==> src/rtl/mem_arb_pkg.sv <==
// ============================================================
// mem_arb_pkg : shared types for the instruction/data memory arbiter
// Rev 1.0
// ============================================================
`default_nettype none

package mem_arb_pkg;

  typedef enum logic [0:0] {
    IDLE = 1'b0,
    WAIT = 1'b1
  } arb_state_e;

  typedef enum logic [0:0] {
    OWN_I = 1'b0,
    OWN_D = 1'b1
  } arb_owner_e;

endpackage

`default_nettype wire

==> src/rtl/mem_arbiter_if.sv <==
// ============================================================
// mem_arbiter_if : fetch, data and shared-memory ports of mem_arbiter
// Rev 1.0
// ============================================================
`default_nettype none

interface mem_arbiter_if #(
  parameter int ADDRESS_WIDTH = 16,
  parameter int DATA_WIDTH    = 32
) ();

  logic                      i_req;
  logic [ADDRESS_WIDTH-1:0]  i_addr;
  logic                      i_gnt;
  logic                      i_rvalid;
  logic [DATA_WIDTH-1:0]     i_rdata;

  logic                      d_req;
  logic                      d_we;
  logic [DATA_WIDTH/8-1:0]   d_be;
  logic [ADDRESS_WIDTH-1:0]  d_addr;
  logic [DATA_WIDTH-1:0]     d_wdata;
  logic                      d_gnt;
  logic                      d_rvalid;
  logic [DATA_WIDTH-1:0]     d_rdata;

  logic                      m_req;
  logic                      m_we;
  logic [DATA_WIDTH/8-1:0]   m_be;
  logic [ADDRESS_WIDTH-1:0]  m_addr;
  logic [DATA_WIDTH-1:0]     m_wdata;
  logic                      m_rvalid;
  logic [DATA_WIDTH-1:0]     m_rdata;

  // Arbiter side
  modport slave (
    input  i_req, i_addr, d_req, d_we, d_be, d_addr, d_wdata, m_rvalid, m_rdata,
    output i_gnt, i_rvalid, i_rdata, d_gnt, d_rvalid, d_rdata,
    output m_req, m_we, m_be, m_addr, m_wdata
  );

  // Requesters and memory side
  modport master (
    output i_req, i_addr, d_req, d_we, d_be, d_addr, d_wdata, m_rvalid, m_rdata,
    input  i_gnt, i_rvalid, i_rdata, d_gnt, d_rvalid, d_rdata,
    input  m_req, m_we, m_be, m_addr, m_wdata
  );

endinterface

`default_nettype wire

==> src/rtl/arb_starve_ctr.sv <==
// ============================================================
// arb_starve_ctr : saturating count of data grants that bypassed a fetch
// Rev 1.0
// ============================================================
`default_nettype none

module arb_starve_ctr #(
  parameter int STARVE_LIMIT = 4
) (
  input  logic clk,
  input  logic rst_n,
  input  logic inc,
  input  logic clr,
  output logic at_limit
);

  localparam int             CW      = $clog2(STARVE_LIMIT + 1);
  localparam logic [CW-1:0]  CNT_MAX = CW'(STARVE_LIMIT);

  logic [CW-1:0] cnt_q;
  logic [CW-1:0] cnt_d;

  always_comb begin
    cnt_d = cnt_q;
    if (clr) begin
      cnt_d = '0;
    end else if (inc && (cnt_q != CNT_MAX)) begin
      cnt_d = cnt_q + CW'(1);
    end
  end

  always_ff @(posedge clk or negedge rst_n) begin
    if (!rst_n) begin
      cnt_q <= '0;
    end else begin
      cnt_q <= cnt_d;
    end
  end

  assign at_limit = (cnt_q == CNT_MAX);

endmodule

`default_nettype wire

==> src/rtl/mem_arbiter.sv <==
// ============================================================
// mem_arbiter : data-priority arbiter with fetch anti-starvation,
//               one outstanding transaction to a shared memory
// Rev 1.0
// ============================================================
`default_nettype none

module mem_arbiter
  import mem_arb_pkg::*;
#(
  parameter int ADDRESS_WIDTH = 16,
  parameter int DATA_WIDTH    = 32,
  parameter int STARVE_LIMIT  = 4
) (
  input  logic          clk,
  input  logic          rst_n,
  mem_arbiter_if.slave  bus
);

  localparam int BE_W = DATA_WIDTH / 8;

  arb_state_e state_q;
  arb_state_e state_d;
  arb_owner_e owner_q;
  arb_owner_e owner_d;

  logic at_limit;
  logic can_grant;
  logic resp;
  logic gnt_i;
  logic gnt_d;

  logic [ADDRESS_WIDTH-1:0] addr_mux;
  logic [DATA_WIDTH-1:0]    wdata_mux;
  logic [BE_W-1:0]          be_mux;
  logic                     we_mux;

  // rst_n gating keeps grants low while reset is held, without needing a clock
  assign resp      = rst_n && (state_q == WAIT) && bus.m_rvalid;
  assign can_grant = rst_n && ((state_q == IDLE) || resp);
  assign gnt_d     = can_grant && bus.d_req && !(at_limit && bus.i_req);
  assign gnt_i     = can_grant && bus.i_req && !gnt_d;

  arb_starve_ctr #(
    .STARVE_LIMIT (STARVE_LIMIT)
  ) u_starve_ctr (
    .clk      (clk),
    .rst_n    (rst_n),
    .inc      (gnt_d && bus.i_req),
    .clr      (gnt_i || (gnt_d && !bus.i_req)),
    .at_limit (at_limit)
  );

  always_ff @(posedge clk or negedge rst_n) begin
    if (!rst_n) begin
      state_q <= IDLE;
      owner_q <= OWN_I;
    end else begin
      state_q <= state_d;
      owner_q <= owner_d;
    end
  end

  always_comb begin
    state_d = state_q;
    owner_d = owner_q;
    if (gnt_i || gnt_d) begin
      state_d = WAIT;
      owner_d = gnt_d ? OWN_D : OWN_I;
    end else if (resp) begin
      state_d = IDLE;
    end
  end

  always_comb begin
    we_mux    = 1'b0;
    be_mux    = '0;
    addr_mux  = '0;
    wdata_mux = '0;
    if (gnt_d) begin
      we_mux    = bus.d_we;
      be_mux    = bus.d_be;
      addr_mux  = bus.d_addr;
      wdata_mux = bus.d_wdata;
    end else if (gnt_i) begin
      be_mux    = '1;
      addr_mux  = bus.i_addr;
    end

    bus.i_gnt    = gnt_i;
    bus.d_gnt    = gnt_d;
    bus.m_req    = gnt_i || gnt_d;
    bus.m_we     = we_mux;
    bus.m_be     = be_mux;
    bus.m_addr   = addr_mux;
    bus.m_wdata  = wdata_mux;

    bus.i_rvalid = resp && (owner_q == OWN_I);
    bus.d_rvalid = resp && (owner_q == OWN_D);
    bus.i_rdata  = (resp && (owner_q == OWN_I)) ? bus.m_rdata : '0;
    bus.d_rdata  = (resp && (owner_q == OWN_D)) ? bus.m_rdata : '0;
  end

endmodule

`default_nettype wire

==> src/flat_wrapper.sv <==
// flat-port wrapper written by rule: the top's interface ports become plain ports
module mem_arbiter_flat import mem_arb_pkg::*;
#(
  parameter int ADDRESS_WIDTH = 16,
  parameter int DATA_WIDTH    = 32,
  parameter int STARVE_LIMIT  = 4
)
  (clk, rst_n, bus_i_req, bus_i_addr, bus_d_req, bus_d_we, bus_d_be, bus_d_addr, bus_d_wdata, bus_m_rvalid, bus_m_rdata, bus_i_gnt, bus_i_rvalid, bus_i_rdata, bus_d_gnt, bus_d_rvalid, bus_d_rdata, bus_m_req, bus_m_we, bus_m_be, bus_m_addr, bus_m_wdata);
  mem_arbiter_if #(.ADDRESS_WIDTH(ADDRESS_WIDTH), .DATA_WIDTH(DATA_WIDTH)) bus_i ();
  input  logic clk;
  input  logic rst_n;
  input wire logic [$bits(bus_i.i_req)-1:0] bus_i_req;
  input wire logic [$bits(bus_i.i_addr)-1:0] bus_i_addr;
  input wire logic [$bits(bus_i.d_req)-1:0] bus_d_req;
  input wire logic [$bits(bus_i.d_we)-1:0] bus_d_we;
  input wire logic [$bits(bus_i.d_be)-1:0] bus_d_be;
  input wire logic [$bits(bus_i.d_addr)-1:0] bus_d_addr;
  input wire logic [$bits(bus_i.d_wdata)-1:0] bus_d_wdata;
  input wire logic [$bits(bus_i.m_rvalid)-1:0] bus_m_rvalid;
  input wire logic [$bits(bus_i.m_rdata)-1:0] bus_m_rdata;
  output wire logic [$bits(bus_i.i_gnt)-1:0] bus_i_gnt;
  output wire logic [$bits(bus_i.i_rvalid)-1:0] bus_i_rvalid;
  output wire logic [$bits(bus_i.i_rdata)-1:0] bus_i_rdata;
  output wire logic [$bits(bus_i.d_gnt)-1:0] bus_d_gnt;
  output wire logic [$bits(bus_i.d_rvalid)-1:0] bus_d_rvalid;
  output wire logic [$bits(bus_i.d_rdata)-1:0] bus_d_rdata;
  output wire logic [$bits(bus_i.m_req)-1:0] bus_m_req;
  output wire logic [$bits(bus_i.m_we)-1:0] bus_m_we;
  output wire logic [$bits(bus_i.m_be)-1:0] bus_m_be;
  output wire logic [$bits(bus_i.m_addr)-1:0] bus_m_addr;
  output wire logic [$bits(bus_i.m_wdata)-1:0] bus_m_wdata;
  assign bus_i.i_req = bus_i_req;
  assign bus_i.i_addr = bus_i_addr;
  assign bus_i.d_req = bus_d_req;
  assign bus_i.d_we = bus_d_we;
  assign bus_i.d_be = bus_d_be;
  assign bus_i.d_addr = bus_d_addr;
  assign bus_i.d_wdata = bus_d_wdata;
  assign bus_i.m_rvalid = bus_m_rvalid;
  assign bus_i.m_rdata = bus_m_rdata;
  assign bus_i_gnt = bus_i.i_gnt;
  assign bus_i_rvalid = bus_i.i_rvalid;
  assign bus_i_rdata = bus_i.i_rdata;
  assign bus_d_gnt = bus_i.d_gnt;
  assign bus_d_rvalid = bus_i.d_rvalid;
  assign bus_d_rdata = bus_i.d_rdata;
  assign bus_m_req = bus_i.m_req;
  assign bus_m_we = bus_i.m_we;
  assign bus_m_be = bus_i.m_be;
  assign bus_m_addr = bus_i.m_addr;
  assign bus_m_wdata = bus_i.m_wdata;
  mem_arbiter #(.ADDRESS_WIDTH(ADDRESS_WIDTH), .DATA_WIDTH(DATA_WIDTH), .STARVE_LIMIT(STARVE_LIMIT)) u_core (.clk(clk), .rst_n(rst_n), .bus(bus_i));
endmodule
==> config.mk <==
export PLATFORM = ihp-sg13g2
export DESIGN_NAME = mem_arbiter_flat
export DESIGN_NICKNAME = d
export VERILOG_FILES = /design/src/rtl/mem_arb_pkg.sv /design/src/rtl/mem_arbiter_if.sv /design/src/rtl/arb_starve_ctr.sv /design/src/rtl/mem_arbiter.sv /design/src/flat_wrapper.sv
export SDC_FILE = /design/constraint.sdc
export NUM_CORES = 1
export LEC_CHECK = 0
export ABC_AREA = 0
export BUFFER_PORTS_ARGS = -buffer_cell sg13g2_buf_2
export CAP_MARGIN = 20
export CORE_MARGIN = 25
export CORE_UTILIZATION = 31
export DETAILED_ROUTE_END_ITERATION = 8
export PLACE_DENSITY = 0.85
export SLEW_MARGIN = 30
export SYNTH_ARGS = -nofsm -noshare
export SYNTH_HDL_FRONTEND = slang
export SYNTH_HIERARCHICAL = 1
export SYNTH_SLANG_ARGS = --single-unit
==> constraint.sdc <==
create_clock -name clk -period 1.24 [get_ports clk]
set_input_delay 0.124 -clock clk [delete_from_list [all_inputs] [get_ports clk]]
set_output_delay 0.124 -clock clk [all_outputs]
set_load 0.01 [all_outputs]
==> ihp-sg13g2_excerpts/config.mk <==
# Excerpt of ihp-sg13g2/config.mk
# A value set with ?= is a default, which the design's own settings replace.
export DONT_USE_CELLS += \
sg13g2_lgcp_1 \
sg13g2_sighold \
sg13g2_slgcp_1 \
sg13g2_dfrbp_2
export IO_PLACER_V ?= Metal2
export IO_PLACER_H ?= Metal3
export CORE_MARGIN ?= 17.5
export PLACE_DENSITY ?= 0.65
export MIN_ROUTING_LAYER    ?= Metal2
export MAX_ROUTING_LAYER    ?= Metal5
==> ihp-sg13g2_excerpts/tech.lef <==
# Excerpt of ihp-sg13g2/lef/sg13g2_tech.lef
LAYER Metal1
  TYPE ROUTING ;
  DIRECTION HORIZONTAL ;
  PITCH 0.42 ;
  WIDTH 0.16 ;
END Metal1
LAYER Metal2
  TYPE ROUTING ;
  DIRECTION VERTICAL ;
  PITCH 0.48 ;
  WIDTH 0.20 ;
END Metal2
LAYER Metal3
  TYPE ROUTING ;
  DIRECTION HORIZONTAL ;
  PITCH 0.42 ;
  WIDTH 0.20 ;
END Metal3
LAYER Metal4
  TYPE ROUTING ;
  DIRECTION VERTICAL ;
  PITCH 0.48 ;
  WIDTH 0.20 ;
END Metal4
LAYER Metal5
  TYPE ROUTING ;
  DIRECTION HORIZONTAL ;
  PITCH 0.42 ;
  WIDTH 0.20 ;
END Metal5
# Excerpt of ihp-sg13g2/lef/sg13g2_stdcell.lef
SITE CoreSite
  CLASS CORE ;
  SIZE 0.48 BY 3.78 ;
END CoreSite
==> ihp-sg13g2_excerpts/setRC.tcl <==
# Excerpt of ihp-sg13g2/setRC.tcl
# Resistance in kohm and capacitance in pF, per um of wire. Final timing uses extracted values instead.
set_layer_rc -layer Metal2 -resistance 2.53519E-03 -capacitance 1.69121E-04
set_layer_rc -layer Metal3 -resistance 1.54329E-03 -capacitance 1.82832E-04
set_layer_rc -layer Metal4 -resistance 6.31424E-04 -capacitance 1.66454E-04
set_layer_rc -layer Metal5 -resistance 6.84051E-04 -capacitance 8.57431E-05
set_wire_rc -signal -resistance 2.07259E-03 -capacitance 1.73072E-04
set_wire_rc -clock -resistance 2.48603E-03 -capacitance 1.44812E-04
==> ihp-sg13g2_excerpts/cells.lib <==
/* Parts of the Liberty data used for synthesis and timing (excerpt, values as in the source). It
   holds, for a selection of cell families, the type with the most instances after synthesis of run
   1. It also covers part of the worst setup path after synthesis of run 1. Some of that path's arcs
   have their delay table, with only the index points near the path's slews and loads. Of an arc's
   conditions, only those that set its delay on the path are kept. Everything else is left out. */
/* ihp-sg13g2/lib/sg13g2_stdcell_typ_1p20V_25C.lib */
library (sg13g2_stdcell_typ_1p20V_25C) {
  delay_model : table_lookup;
  capacitive_load_unit (1,pf);
  leakage_power_unit : "1pW";
  time_unit : "1ns";
  voltage_unit : "1V";
  input_threshold_pct_fall : 50;
  input_threshold_pct_rise : 50;
  nom_temperature : 25;
  nom_voltage : 1.2;
  output_threshold_pct_fall : 50;
  output_threshold_pct_rise : 50;
  slew_lower_threshold_pct_fall : 20;
  slew_lower_threshold_pct_rise : 20;
  slew_upper_threshold_pct_fall : 80;
  slew_upper_threshold_pct_rise : 80;
  operating_conditions (sg13g2_stdcell_typ_1p20V_25C) {
    process : 1;
    temperature : 25;
    voltage : 1.2;
  }
  lu_table_template (TIMING_DELAY_7x7ds1) {
    variable_1 : input_net_transition;
    variable_2 : total_output_net_capacitance;
  }
  cell (sg13g2_and2_1) {
    area : 9.072;
    cell_leakage_power : 137.61;
    pin (X) {
      direction : "output";
      function : "(A*B)";
    }
    pin (A) {
      direction : "input";
      capacitance : 0.00254256;
    }
    pin (B) {
      direction : "input";
      capacitance : 0.00253612;
    }
  }
  cell (sg13g2_buf_8) {
    area : 23.5872;
    cell_leakage_power : 692.69;
    pin (X) {
      direction : "output";
      function : "A";
      timing () {
        related_pin : "A";
        timing_sense : positive_unate;
        timing_type : combinational;
        cell_rise (TIMING_DELAY_7x7ds1) {
          index_1 ("0.0186, 0.0966, 0.174");
          index_2 ("0.001, 0.1872");
          values ( \
            "0.0558704, 0.128711", \
            "0.0936785, 0.167695", \
            "0.118276, 0.194256" \
          );
        }
      }
    }
    pin (A) {
      direction : "input";
      capacitance : 0.00856578;
    }
  }
  cell (sg13g2_dfrbpq_1) {
    area : 48.9888;
    pin (Q) {
      direction : "output";
      function : "IQ";
      timing () {
        related_pin : "CLK";
        timing_sense : non_unate;
        timing_type : rising_edge;
        cell_rise (TIMING_DELAY_7x7ds1) {
          index_1 ("0.0186, 0.0966");
          index_2 ("0.001, 0.0234");
          values ( \
            "0.156312, 0.221556", \
            "0.193883, 0.259702" \
          );
        }
      }
    }
    pin (CLK) {
      direction : "input";
      capacitance : 0.00276968;
    }
    pin (D) {
      direction : "input";
      capacitance : 0.00141962;
    }
    pin (RESET_B) {
      direction : "input";
      capacitance : 0.00508666;
    }
    ff (IQ,IQN) {
      clear : "RESET_B'";
      clocked_on : "CLK";
      next_state : "D";
    }
  }
  cell (sg13g2_inv_1) {
    area : 5.4432;
    cell_leakage_power : 63.0032;
    pin (Y) {
      direction : "output";
      function : "!(A)";
    }
    pin (A) {
      direction : "input";
      capacitance : 0.00286745;
    }
  }
  cell (sg13g2_nand2_1) {
    area : 7.2576;
    cell_leakage_power : 81.2456;
    pin (Y) {
      direction : "output";
      function : "!(A*B)";
    }
    pin (A) {
      direction : "input";
      capacitance : 0.00288593;
    }
    pin (B) {
      direction : "input";
      capacitance : 0.00297812;
    }
  }
  cell (sg13g2_nand2b_1) {
    area : 9.072;
    pin (Y) {
      direction : "output";
      function : "!(!A_N*B)";
      timing () {
        related_pin : "A_N";
        timing_sense : positive_unate;
        timing_type : combinational;
        cell_rise (TIMING_DELAY_7x7ds1) {
          index_1 ("0.0186, 0.0966");
          index_2 ("0.001, 0.0234, 0.039");
          values ( \
            "0.0520899, 0.117563, 0.161084", \
            "0.0854411, 0.151485, 0.195193" \
          );
        }
      }
    }
    pin (A_N) {
      direction : "input";
      capacitance : 0.00224218;
    }
    pin (B) {
      direction : "input";
      capacitance : 0.00302537;
    }
  }
  cell (sg13g2_o21ai_1) {
    area : 9.072;
    cell_leakage_power : 126.64;
    pin (Y) {
      direction : "output";
      function : "!((A1+A2)*B1)";
      timing () {
        related_pin : "B1";
        timing_sense : negative_unate;
        timing_type : combinational;
        when : "(!A1 * A2)";
        cell_rise (TIMING_DELAY_7x7ds1) {
          index_1 ("0.0186, 0.0966, 0.174");
          index_2 ("0.001, 0.0234");
          values ( \
            "0.0262113, 0.103863", \
            "0.049992, 0.147256", \
            "0.0625123, 0.18345" \
          );
        }
      }
    }
    pin (A1) {
      direction : "input";
      capacitance : 0.00337155;
    }
    pin (A2) {
      direction : "input";
      capacitance : 0.0033406;
    }
    pin (B1) {
      direction : "input";
      capacitance : 0.00320963;
    }
  }
}
Cells and area after synthesis of run 1, for the excerpt's cell types
Cells by type: and2_1 (number 97, total area 880.0 sq um); inv_1 (number 24, total area 130.6 sq um); nand2_1 (number 20, total area 145.2 sq um); o21ai_1 (number 17, total area 154.2 sq um); buf_8 (number 7, total area 165.1 sq um); dfrbpq_1 (number 5, total area 244.9 sq um); nand2b_1 (number 3, total area 27.2 sq um); types not in the excerpt (15) (number 30, total area 353.8 sq um); all cells (number 203, total area 2101.1 sq um).

Worst setup path after synthesis of run 1, arc by arc
OpenSTA, ideal clock, no wires.

Kind: flip-flop to output port. Launch clock arrival: 0.0000 ns.

Arcs: dfrbpq_1 (pins CLK -> Q, edges rise -> rise, input slew 0.0000 ns, fanout 3, output load 0.0112 pF, cell delay 0.1770 ns, arrival at the output 0.1770 ns); nand2b_1 (pins A_N -> Y, edges rise -> rise, input slew 0.0563 ns, fanout 2, output load 0.0061 pF, cell delay 0.0832 ns, arrival at the output 0.2602 ns); nor2_1 (pins B -> Y, edges rise -> fall, input slew 0.0423 ns, fanout 2, output load 0.0057 pF, cell delay 0.0409 ns, arrival at the output 0.3011 ns); nand2_1 (pins B -> Y, edges fall -> rise, input slew 0.0378 ns, fanout 1, output load 0.0026 pF, cell delay 0.0376 ns, arrival at the output 0.3386 ns); and4_1 (pins D -> X, edges rise -> rise, input slew 0.0277 ns, fanout 1, output load 0.0087 pF, cell delay 0.1715 ns, arrival at the output 0.5101 ns); buf_8 (pins A -> X, edges rise -> rise, input slew 0.0606 ns, fanout 6, output load 0.0176 pF, cell delay 0.0828 ns, arrival at the output 0.5928 ns); buf_2 (pins A -> X, edges rise -> rise, input slew 0.0243 ns, fanout 10, output load 0.0310 pF, cell delay 0.1047 ns, arrival at the output 0.6976 ns); nand2_1 (pins B -> Y, edges rise -> fall, input slew 0.0734 ns, fanout 1, output load 0.0031 pF, cell delay 0.0620 ns, arrival at the output 0.7596 ns); o21ai_1 (pins B1 -> Y, edges fall -> rise, input slew 0.0362 ns, fanout 1, output load 0.0100 pF, cell delay 0.0646 ns, arrival at the output 0.8242 ns).

Arrival: 0.8242 ns. Required time: 1.1160 ns. Slack: 0.2918 ns.

==> metrics.txt, run 1 <==
period utilisation layout=102%; Yosys top cell by area=and2_1; critical path fanouts, max=7; initial DRC count=84; drt pass-1 iters=4; worst-skew pair later-pin latency=roughly 0.16 ns; multi-input logic area=between 1000 and 1500 sq um; outcome=complete, but fails checks; Worst Slack Setup Final=-0.0195 ns; num rows=21; crit end category=output port; clk sinks=5; Netlist cell types=22; Inserted Diodes=0; most common cell in the synthesized netlist=and2_1; Metal3 wire len=a little over 7000 microns; Commonest cells post-synth=and2_1, inv_1, nand2_1; critical path type=reg2out; GRT Residual Overflow=0; Die Y-Extent=about 130 microns; Well Taps=0; Root Driver=buf_4; DRC errors left=0; Mapped Cells=203; chip width=132 microns; vias in the first global route=between 1500 and 2000; hold-fix buffers at CTS=0; max-fanout violation count=0; r2r endpoint=u_core/u_starve_ctr/cnt_q[1]; CTS buffer count=3; Pwr per Cell Area=between 200 and 250 nW/um^2; Mapped Nets=309; failing checks=setup timing; Startpoint Class=register; Synth Register Bits=5; syn_area_per_cell=around 10 sq um; sequential area share after synthesis=a little under an eighth; largest net degree at the start of global routing=9; H-tree depth=1; Metal4 WL=73 microns; fin crit period=between 1 and 1.5 ns; unrepaired setup endpoints after global routing=yes; CP required=~1.1 ns; maximum clock insertion buffer count=2; area fraction of the dominant cell type after synthesis=a little over two fifths; largest cells by area after synthesis=and2_1, dfrbpq_1, buf_8; first-pass GRT wire length=about 17000 microns; post-DP HPWL=about 12000 microns; core area=~6500 sq um; share of cells above drive strength 1=60.0%; Nets=~560; IO Port Bufs=227; vias per cell=4.43; io pins=between 200 and 250; CTS tree=done; Area Growth Syn to Fin=111%; max-slew violation count=0; Setup violations, final=2; Worst R2R Start=u_core/state_q; Synth Cell Area=~2100 sq um; MaxCap Viol Count=0; Fin. Hold Viols=0; Overall Power=898 uW; Routed WL=12700 microns; Seq. cell area=249 sq um; CP max-delay cell=and4_2; Worst Tran Pin Value=0.480 ns; Cell Chain, Critical Path=nand2b_2 -> nor2_2 -> nand2_1 -> and4_2 -> buf_8 -> buf_8 -> nand2_2 -> o21ai_1 -> buf_2; initial antenna violation count=0; wire length on Metal2=~5500 microns; full die area=about 18000 sq um; worst rel slew slack=about 80%; reg2reg setup slack=around 0.23 ns; clock skew=about 0.0013 ns; maximum clock frequency=794 MHz; Worst-path clk slew=roughly 0.030 ns; leakage=172 nW; DR vias=~2000; WHS=just over 0.2 ns; global-route usage over all layers=under 10%; Synth Flop Type=dfrbpq_1; Routed Antenna Nets=0; starting density of the core=32.4%; worst reg2reg path depth=5; WL per Instance=around 28 microns; yosys synthesis warning count=5; Max stage delay on crit path=around 0.21 ns; Crit path top cell by count=buf_8; filler cell count=349; worst ir drop on vdd=approximately 0.0017 V; Worst EP arrival=between 1 and 1.5 ns; HP Class=in2async; global placer's final weighted congestion=between 0.6 and 0.7
==> cells in the final DEF, fill, tap and decap left out <==
cell,count
o21ai_1,17
nand3b_1,2
and2_2,1
nor3_2,2
buf_1,7
nor2b_2,1
and4_2,1
nand2b_2,1
xor2_1,2
nand2_2,4
nor2_1,2
dfrbpq_1,3
dfrbpq_2,2
nand2_1,17
nand2b_1,2
buf_16,1
inv_1,25
a21oi_2,4
a21oi_1,2
nand3_1,1
and2_1,97
buf_8,11
a21o_1,1
nor2_2,1
and3_1,1
buf_2,237
buf_4,3
==> cells by family after synthesis <==
logic type | synth area share (%)
compound gates | 11.6
simple gates | 57.1
xor+xnor | 1.38
buf+inv | 18.3
flops | 11.7
==> power breakdown <==
group	internal [mW]	switching, mW	total, mW
sequential	0.243	0.0101	0.253
clock	0.0903	0.0401	0.130
combinational	0.285	0.229	0.514
==> worst max path at each step <==
stage	endpoint	depth (start not counted)	from
after global placement	bus_m_wdata[4]	8	u_core/u_starve_ctr/cnt_q[1]
final	bus_m_addr[14]	9	u_core/u_starve_ctr/cnt_q[1]
after CTS	bus_m_addr[14]	9	u_core/u_starve_ctr/cnt_q[1]
after floorplan	bus_m_addr[0]	8	u_core/u_starve_ctr/cnt_q[1]
after global routing	bus_m_addr[12]	9	u_core/u_starve_ctr/cnt_q[1]
after detailed placement	bus_m_wdata[9]	8	u_core/u_starve_ctr/cnt_q[1]
==> cell type report <==
class / count / area share, %
Timing Repair Buffer: 256 / 56.6
Inverter: 24 / 2.95
Clock inverter: 1 / 0.123
Sequential cell: 5 / 5.61
Clock buffer: 3 / 0.983
Multi-Input combinational cell: 159 / 33.8
==> state kept, by name, indices dropped and copies added (netlist names) <==
signal / flops
u_core/state_q: 1
u_core/owner_q: 1
u_core/u_starve_ctr/cnt_q: 3
==> through the flow <==
step	util [%]	instances	TNS (ns)	area, sq um	worst slack, ns
3_5_place_dp	64.4	439	0	4170	0.0281
6_report	68.4	448	-0.0289	4430	-0.0195
5_1_grt	68.4	448	-1.30	4430	-0.0945
2_1_floorplan	-	203	0	2100	0.292
3_3_place_gp	64.4	439	0	4170	0.0965
4_1_cts	66.1	446	0	4280	0.000759
==> critical path, delay by kind of cell, from the launching register on <==
family | cells | cell delay (ns)
buffers and inverters | 3 | 0.31
AO/OA/AOI/OAI | 1 | 0.05
AND/OR/NAND/NOR | 5 | 0.43
flip-flops | 1 | 0.18
==> metal layers <==
layer | part of all wire [%] | vias up | track usage [%]
Metal3 | 56 | 20 | 17.6
Metal5 | 0 | - | 0
Metal2 | 43 | 867 | 18.2
Metal1 | - | 1099 | -
Metal4 | 0.57 | 0 | 0
==> timing repair <==
| action | 4_1_cts | 5_1_grt |
|---|---|---|
| setup buffers | 4 | 3 |
| setup endpoints to repair | 48 | 71 |
| pin swaps | 1 | 28 |
| endpoints found under the hold margin | 0 | 0 |
| resized for setup | 11 | 17 |
No activity file was read; power rests on OpenSTA's default activity.
==> run 2, diff against run 1 <==
--- a/config.mk
+++ b/config.mk
@@ -12,6 +12,7 @@
 export CORE_UTILIZATION = 31
 export DETAILED_ROUTE_END_ITERATION = 8
 export PLACE_DENSITY = 0.85
+export SETUP_SLACK_MARGIN = 0.1
 export SLEW_MARGIN = 30
 export SYNTH_ARGS = -nofsm -noshare
 export SYNTH_HDL_FRONTEND = slang
==> metrics.txt, run 2 (synthesis results as in run 1) <==
outcome=complete, but fails checks; failing checks=setup timing; Post-Layout Cell Count=457; Clock Power Share=14.3%; Area Growth Syn to Fin=115%; Worst EP arrival=~1.1 ns; global-route usage over all layers=about 9.1%; initial DRC count=103; Die Y-Extent=between 100 and 150 microns; GRT Residual Overflow=0; leakage=about 170 nW; first-pass GRT wire length=~17000 microns; hold-fix buffers at CTS=0; Nets=roughly 560; CP required=about 1.1 ns; DRC errors left=0; DP Area=approximately 4200 sq um; largest net degree at the start of global routing=9; Worst Slack Setup Final=-0.00119 ns; share of cells above drive strength 1=~60%; CTS tree=done; Max stage delay on crit path=around 0.22 ns; max reg flops=3; critical path fanouts, max=7; post-DP HPWL=roughly 12000 microns; Net Sw Power=roughly 280 uW; Post-Place Cells=about 440; DR vias=2012; Metal3 wire len=between 7000 and 8000 microns; Int Pwr=630 uW; fin crit period=approximately 1.2 ns; chip width=between 100 and 150 microns; starting density of the core=between 30 and 40%; io pins=between 200 and 250; Well Taps=0; initial antenna violation count=0; maximum clock frequency=806 MHz; drt pass-1 iters=4; wire length on Metal2=between 5000 and 6000 microns; num rows=21; max-slew violation count=0; unrepaired setup endpoints after global routing=yes; most common cell after layout, fill and taps aside=buf_2; sequential power share=~28%; Setup violations, final=1; MaxCap Viol Count=0; vias per cell=approximately 4.4; core area=around 6500 sq um; Setup WS pre-CTS=~0.028 ns; Routed Antenna Nets=0; Root Driver=buf_4; vias in the first global route=2017; Cell Chain, Critical Path=nand2b_2 -> nor2_2 -> nand2_1 -> and4_2 -> buf_8 -> buf_2 -> nand2_1 -> o21ai_1 -> buf_2; Comb power frac=57.9%; period utilisation layout=100%; worst-skew pair later-pin latency=around 0.16 ns; maximum clock insertion buffer count=2; Worst Tran Pin Value=roughly 0.19 ns; worst ir drop on vdd=about 0.0014 V; Top Registers=u_core/u_starve_ctr/cnt_q x3, u_core/owner_q x1, u_core/state_q x1; IO Port Bufs=about 230; clock skew=roughly 0.0013 ns; Startpoint Class=register; critical path type=reg2out; Pwr per Cell Area=around 200 nW/um^2; max-fanout violation count=0; full die area=roughly 18000 sq um; WL per Instance=around 28 microns; worst rel slew slack=between 90% and 100%; clk sinks=5; Fin. Hold Viols=0; crit end category=output port; Overall Power=913 uW; Inserted Diodes=0; H-tree depth=1; filler cell count=341; fin util=69.9%; CTS buffer count=3; Final Cell Area=around 4500 sq um; Most flops, register=u_core/u_starve_ctr/cnt_q; switching share of power=between 30% and 40%; Metal4 WL=between 90 and 100 microns; most frequent cells in the layout=buf_2, and2_1, inv_1, nand2_1, o21ai_1; HP Class=in2async; global placer's final weighted congestion=about 0.67; Routed WL=between 10000 and 15000 microns; Worst-path clk slew=about 0.03 ns; CP max-delay cell=and4_2
==> run 2: layout make-up <==
| type | count | area (sq um) | share of cell area (%) |
|---|---|---|---|
| Inverter | 24 | 131 | 2.89 |
| Clock inverter | 1 | 5.44 | 0.120 |
| Clock buffer | 3 | 43.5 | 0.962 |
| Sequential cell | 5 | 249 | 5.49 |
| Timing Repair Buffer | 265 | 2600 | 57.5 |
| Multi-Input combinational cell | 159 | 1500 | 33.1 |
==> run 2: path summary, 6_finish.rpt <==
kind / depth (start not counted) / start / slack [ns] / endpoint
max: 9 / u_core/u_starve_ctr/cnt_q[1] / -0.001 / bus_m_addr[15]
min: 1 / rst_n / 0.21 / u_core/u_starve_ctr/cnt_q[1]
max reg2reg: 7 / u_core/u_starve_ctr/cnt_q[1] / 0.28 / u_core/u_starve_ctr/cnt_q[2]
min reg2reg: 2 / u_core/state_q / 0.30 / u_core/state_q
max in group asynchronous: 1 / rst_n / 1.01 / u_core/u_starve_ctr/cnt_q[0]
min in group clk: 4 / bus_m_rvalid / 0.24 / u_core/state_q
==> run 2: critical path, delay by kind of cell (launching register included) <==
family	cells	cell delay (ns)
flops	1	0.18
simple gates	5	0.44
compound gates	1	0.04
buf+inv	3	0.29
==> run 2: power groups by stage <==
stage	combinational, mW	clock [mW]	sequential [mW]
after floorplan	0.209	0	0.252
after global placement	0.464	0	0.254
after detailed placement	0.474	0	0.254
after CTS	0.507	0.133	0.253
after global routing	0.570	0.143	0.255
final	0.529	0.131	0.253
==> run 2: timing repair <==
action | 4_1_cts | 5_1_grt
cloned | 0 | 0
setup endpoints to repair | 92 | 70
resized for setup | 26 | 9
pin swaps | 17 | 13
setup buffers | 7 | 7
==> run 2: metrics by stage <==
step	hold slack (ns)	setup TNS (ns)
finish	0.208	-0.00119
detailed placement	0.297	0
global placement	0.292	0
global route	0.217	-1.70
CTS	0.211	0
floorplan	0.221	0
==> run 2: layer usage <==
layer	vias up	part of all wire (%)	GRT usage, %
Metal3	31	55	17.8
Metal2	862	44	18.6
Metal1	1119	-	-
Metal4	0	0.76	0
Metal5	-	0	0
==> run 3, diff against run 2 <==
--- a/config.mk
+++ b/config.mk
@@ -11,10 +11,9 @@
 export CORE_MARGIN = 25
 export CORE_UTILIZATION = 31
 export DETAILED_ROUTE_END_ITERATION = 8
-export PLACE_DENSITY = 0.85
+export PLACE_DENSITY = 0.84
 export SETUP_SLACK_MARGIN = 0.1
 export SLEW_MARGIN = 30
 export SYNTH_ARGS = -nofsm -noshare
 export SYNTH_HDL_FRONTEND = slang
-export SYNTH_HIERARCHICAL = 1
 export SYNTH_SLANG_ARGS = --single-unit
==> metrics.txt, run 3 <==
outcome=complete, but fails checks; failing checks=setup timing; CTS buffer count=3; most frequent cells in the layout=buf_2, and2_1, nand2_1, buf_1; Routed Antenna Nets=0; WP buf/inv=5; most common cell after layout, fill and taps aside=buf_2; Worst R2R Start=u_core.u_starve_ctr.cnt_q[1]; GRT Residual Overflow=0; post-DP HPWL=12200 microns; Nets=600; HP Class=in2async; period utilisation layout=103%; CP required=around 1.1 ns; leakage=155 nW; Worst Slack Setup Final=-0.0389 ns; reg2reg setup slack=0.24 ns; worst reg2reg path depth=8; Worst EP arrival=1.15 ns; starting density of the core=32.9%; Yosys top cell by area=and2_1; syn_area_per_cell=10.0 sq um; H-tree depth=1; global-route usage over all layers=roughly a tenth; global placer's final weighted congestion=a little under 0.7; Routed WL=about 16000 microns; MaxCap Viol Count=0; CP max-delay cell=dfrbpq_2; Top Registers=u_core.u_starve_ctr.cnt_q x3, u_core.owner_q x1, u_core.state_q x1; Mapped Nets=approximately 320; Startpoint Class=register; chip width=133 microns; max reg flops=3; DRC errors left=0; worst-skew pair later-pin latency=0.16 ns; multi-input logic area=around 1700 sq um; r2r endpoint=u_core.owner_q; clock skew=roughly 0.0008 ns; Most flops, register=u_core.u_starve_ctr.cnt_q; share of cells above drive strength 1=between 50% and 60%; CTS tree=done; Netlist cell types=21; Cell Chain, Critical Path=nand2b_1 -> o21ai_1 -> buf_1 -> buf_1 -> nor2_2 -> buf_8 -> buf_8 -> and2_1 -> buf_2; Seq. cell area=between 200 and 300 sq um; IO Port Bufs=~230; max-slew violation count=0; Fin. Hold Viols=0; critical path fanouts, max=7; yosys synthesis warning count=1; Inserted Diodes=0; critical path type=reg2out; Synth Flop Type=dfrbpq_1; area fraction of the dominant cell type after synthesis=41.3%; vias in the first global route=between 2000 and 2500; Synth Register Bits=5; drt pass-1 iters=4; Setup violations, final=17; Area Growth Syn to Fin=137%; WL per Instance=about 32 microns; io pins=approximately 230; max-fanout violation count=0; Root Driver=buf_4; fin crit period=around 1.3 ns; Max stage delay on crit path=about 0.18 ns; worst ir drop on vdd=about 0.0038 V; Well Taps=0; filler cell count=around 280; hold-fix buffers at CTS=0; Mapped Cells=approximately 220; first-pass GRT wire length=~20000 microns; sequential area share after synthesis=11.4%; Die Y-Extent=around 130 microns; Commonest cells post-synth=and2_1, nand2_1, a21oi_1; vias per cell=roughly 5.3; initial antenna violation count=0; maximum clock frequency=~780 MHz; initial DRC count=about 260; Worst-path clk slew=0.03 ns; maximum clock insertion buffer count=2; largest cells by area after synthesis=and2_1, dfrbpq_1, nand2_1; CP top delay family=buffers and inverters; full die area=17800 sq um; Post-Place Cells=458; unrepaired setup endpoints after global routing=yes; Worst Tran Pin Value=0.190 ns; most common cell in the synthesized netlist=and2_1; Post-Layout Cell Count=493; crit end category=output port; clk sinks=5; Pwr per Cell Area=206 nW/um^2; WHS=~0.19 ns; num rows=21; Synth Cell Area=2150 sq um; worst rel slew slack=between 90% and 100%; largest net degree at the start of global routing=9; core area=between 6000 and 7000 sq um; DR vias=around 2600; Fin Setup TNS=-0.172 ns
## run 3: logic make-up after synthesis
logic type | count (synthesis) | share of synthesized area (%)
buffers and inverters | 21 | 10.7
AO/OA/AOI/OAI | 30 | 13.4
flip-flops | 5 | 11.4
AND/OR/NAND/NOR | 159 | 64.5
## run 3: per-layer routing
metal   vias up  wire length [microns]  track usage, %  share of wire (%)
Metal1     1242                      -               -                  -
Metal2     1257                   8270            25.9                 52
Metal3      110                   7010            16.5                 44
Metal4        0                    724               0                4.5
Metal5        -                      0               0                  0
## run 3: worst reg2reg max path: cells and delay by family (launching register included)
family                 cells  stage delay [ns]
DFF                        1             0.18
AOI/OAI and AO/OA          2             0.21
and+or+nand+nor            2             0.14
buffers and inverters      4             0.35
## run 3: final cells by class
type	instances	share of cell area [%]
Clock buffer	3	0.853
Timing Repair Buffer	291	60.5
Clock inverter	1	0.107
Sequential cell	5	4.90
Inverter	4	0.426
Multi-Input combinational cell	189	33.2
## run 3: repair_timing
item | 4_1_cts | 5_1_grt
endpoints found under the setup margin | 103 | 114
setup buffers | 19 | 12
gates resized for setup | 38 | 40
gates cloned | 0 | 0
endpoints found under the hold margin | 0 | 0
pin swaps | 58 | 60
## run 3: how the worst max path moves through the flow
stage	startpoint	to	slack, ns	cells past startpoint
after detailed placement	u_core.u_starve_ctr.cnt_q[1]	bus_m_addr[6]	0.04	7
after global placement	u_core.u_starve_ctr.cnt_q[1]	bus_m_addr[12]	0.12	7
final	u_core.u_starve_ctr.cnt_q[1]	bus_m_wdata[4]	-0.04	9
after global routing	u_core.u_starve_ctr.cnt_q[1]	bus_m_wdata[4]	-0.08	9
after floorplan	u_core.u_starve_ctr.cnt_q[0]	bus_m_wdata[12]	0.27	6
after CTS	u_core.u_starve_ctr.cnt_q[1]	bus_m_addr[1]	0.01	8
## run 3: stage by stage
stage	cell area (sq um)	power, mW	utilization [%]	setup slack [ns]
detailed placement	4250	0.748	64.8	0.0401
CTS	4700	0.961	71.7	0.0114
finish	5110	1.05	77.9	-0.0389
floorplan	2150	0.477	-	0.268
global route	5110	1.11	77.9	-0.0832
global placement	4250	0.735	64.8	0.116
## run 3: power breakdown
group | switching, mW | internal, mW
Clock | 0.0506 | 0.0906
Sequential | 0.00870 | 0.250
Combinational | 0.292 | 0.361
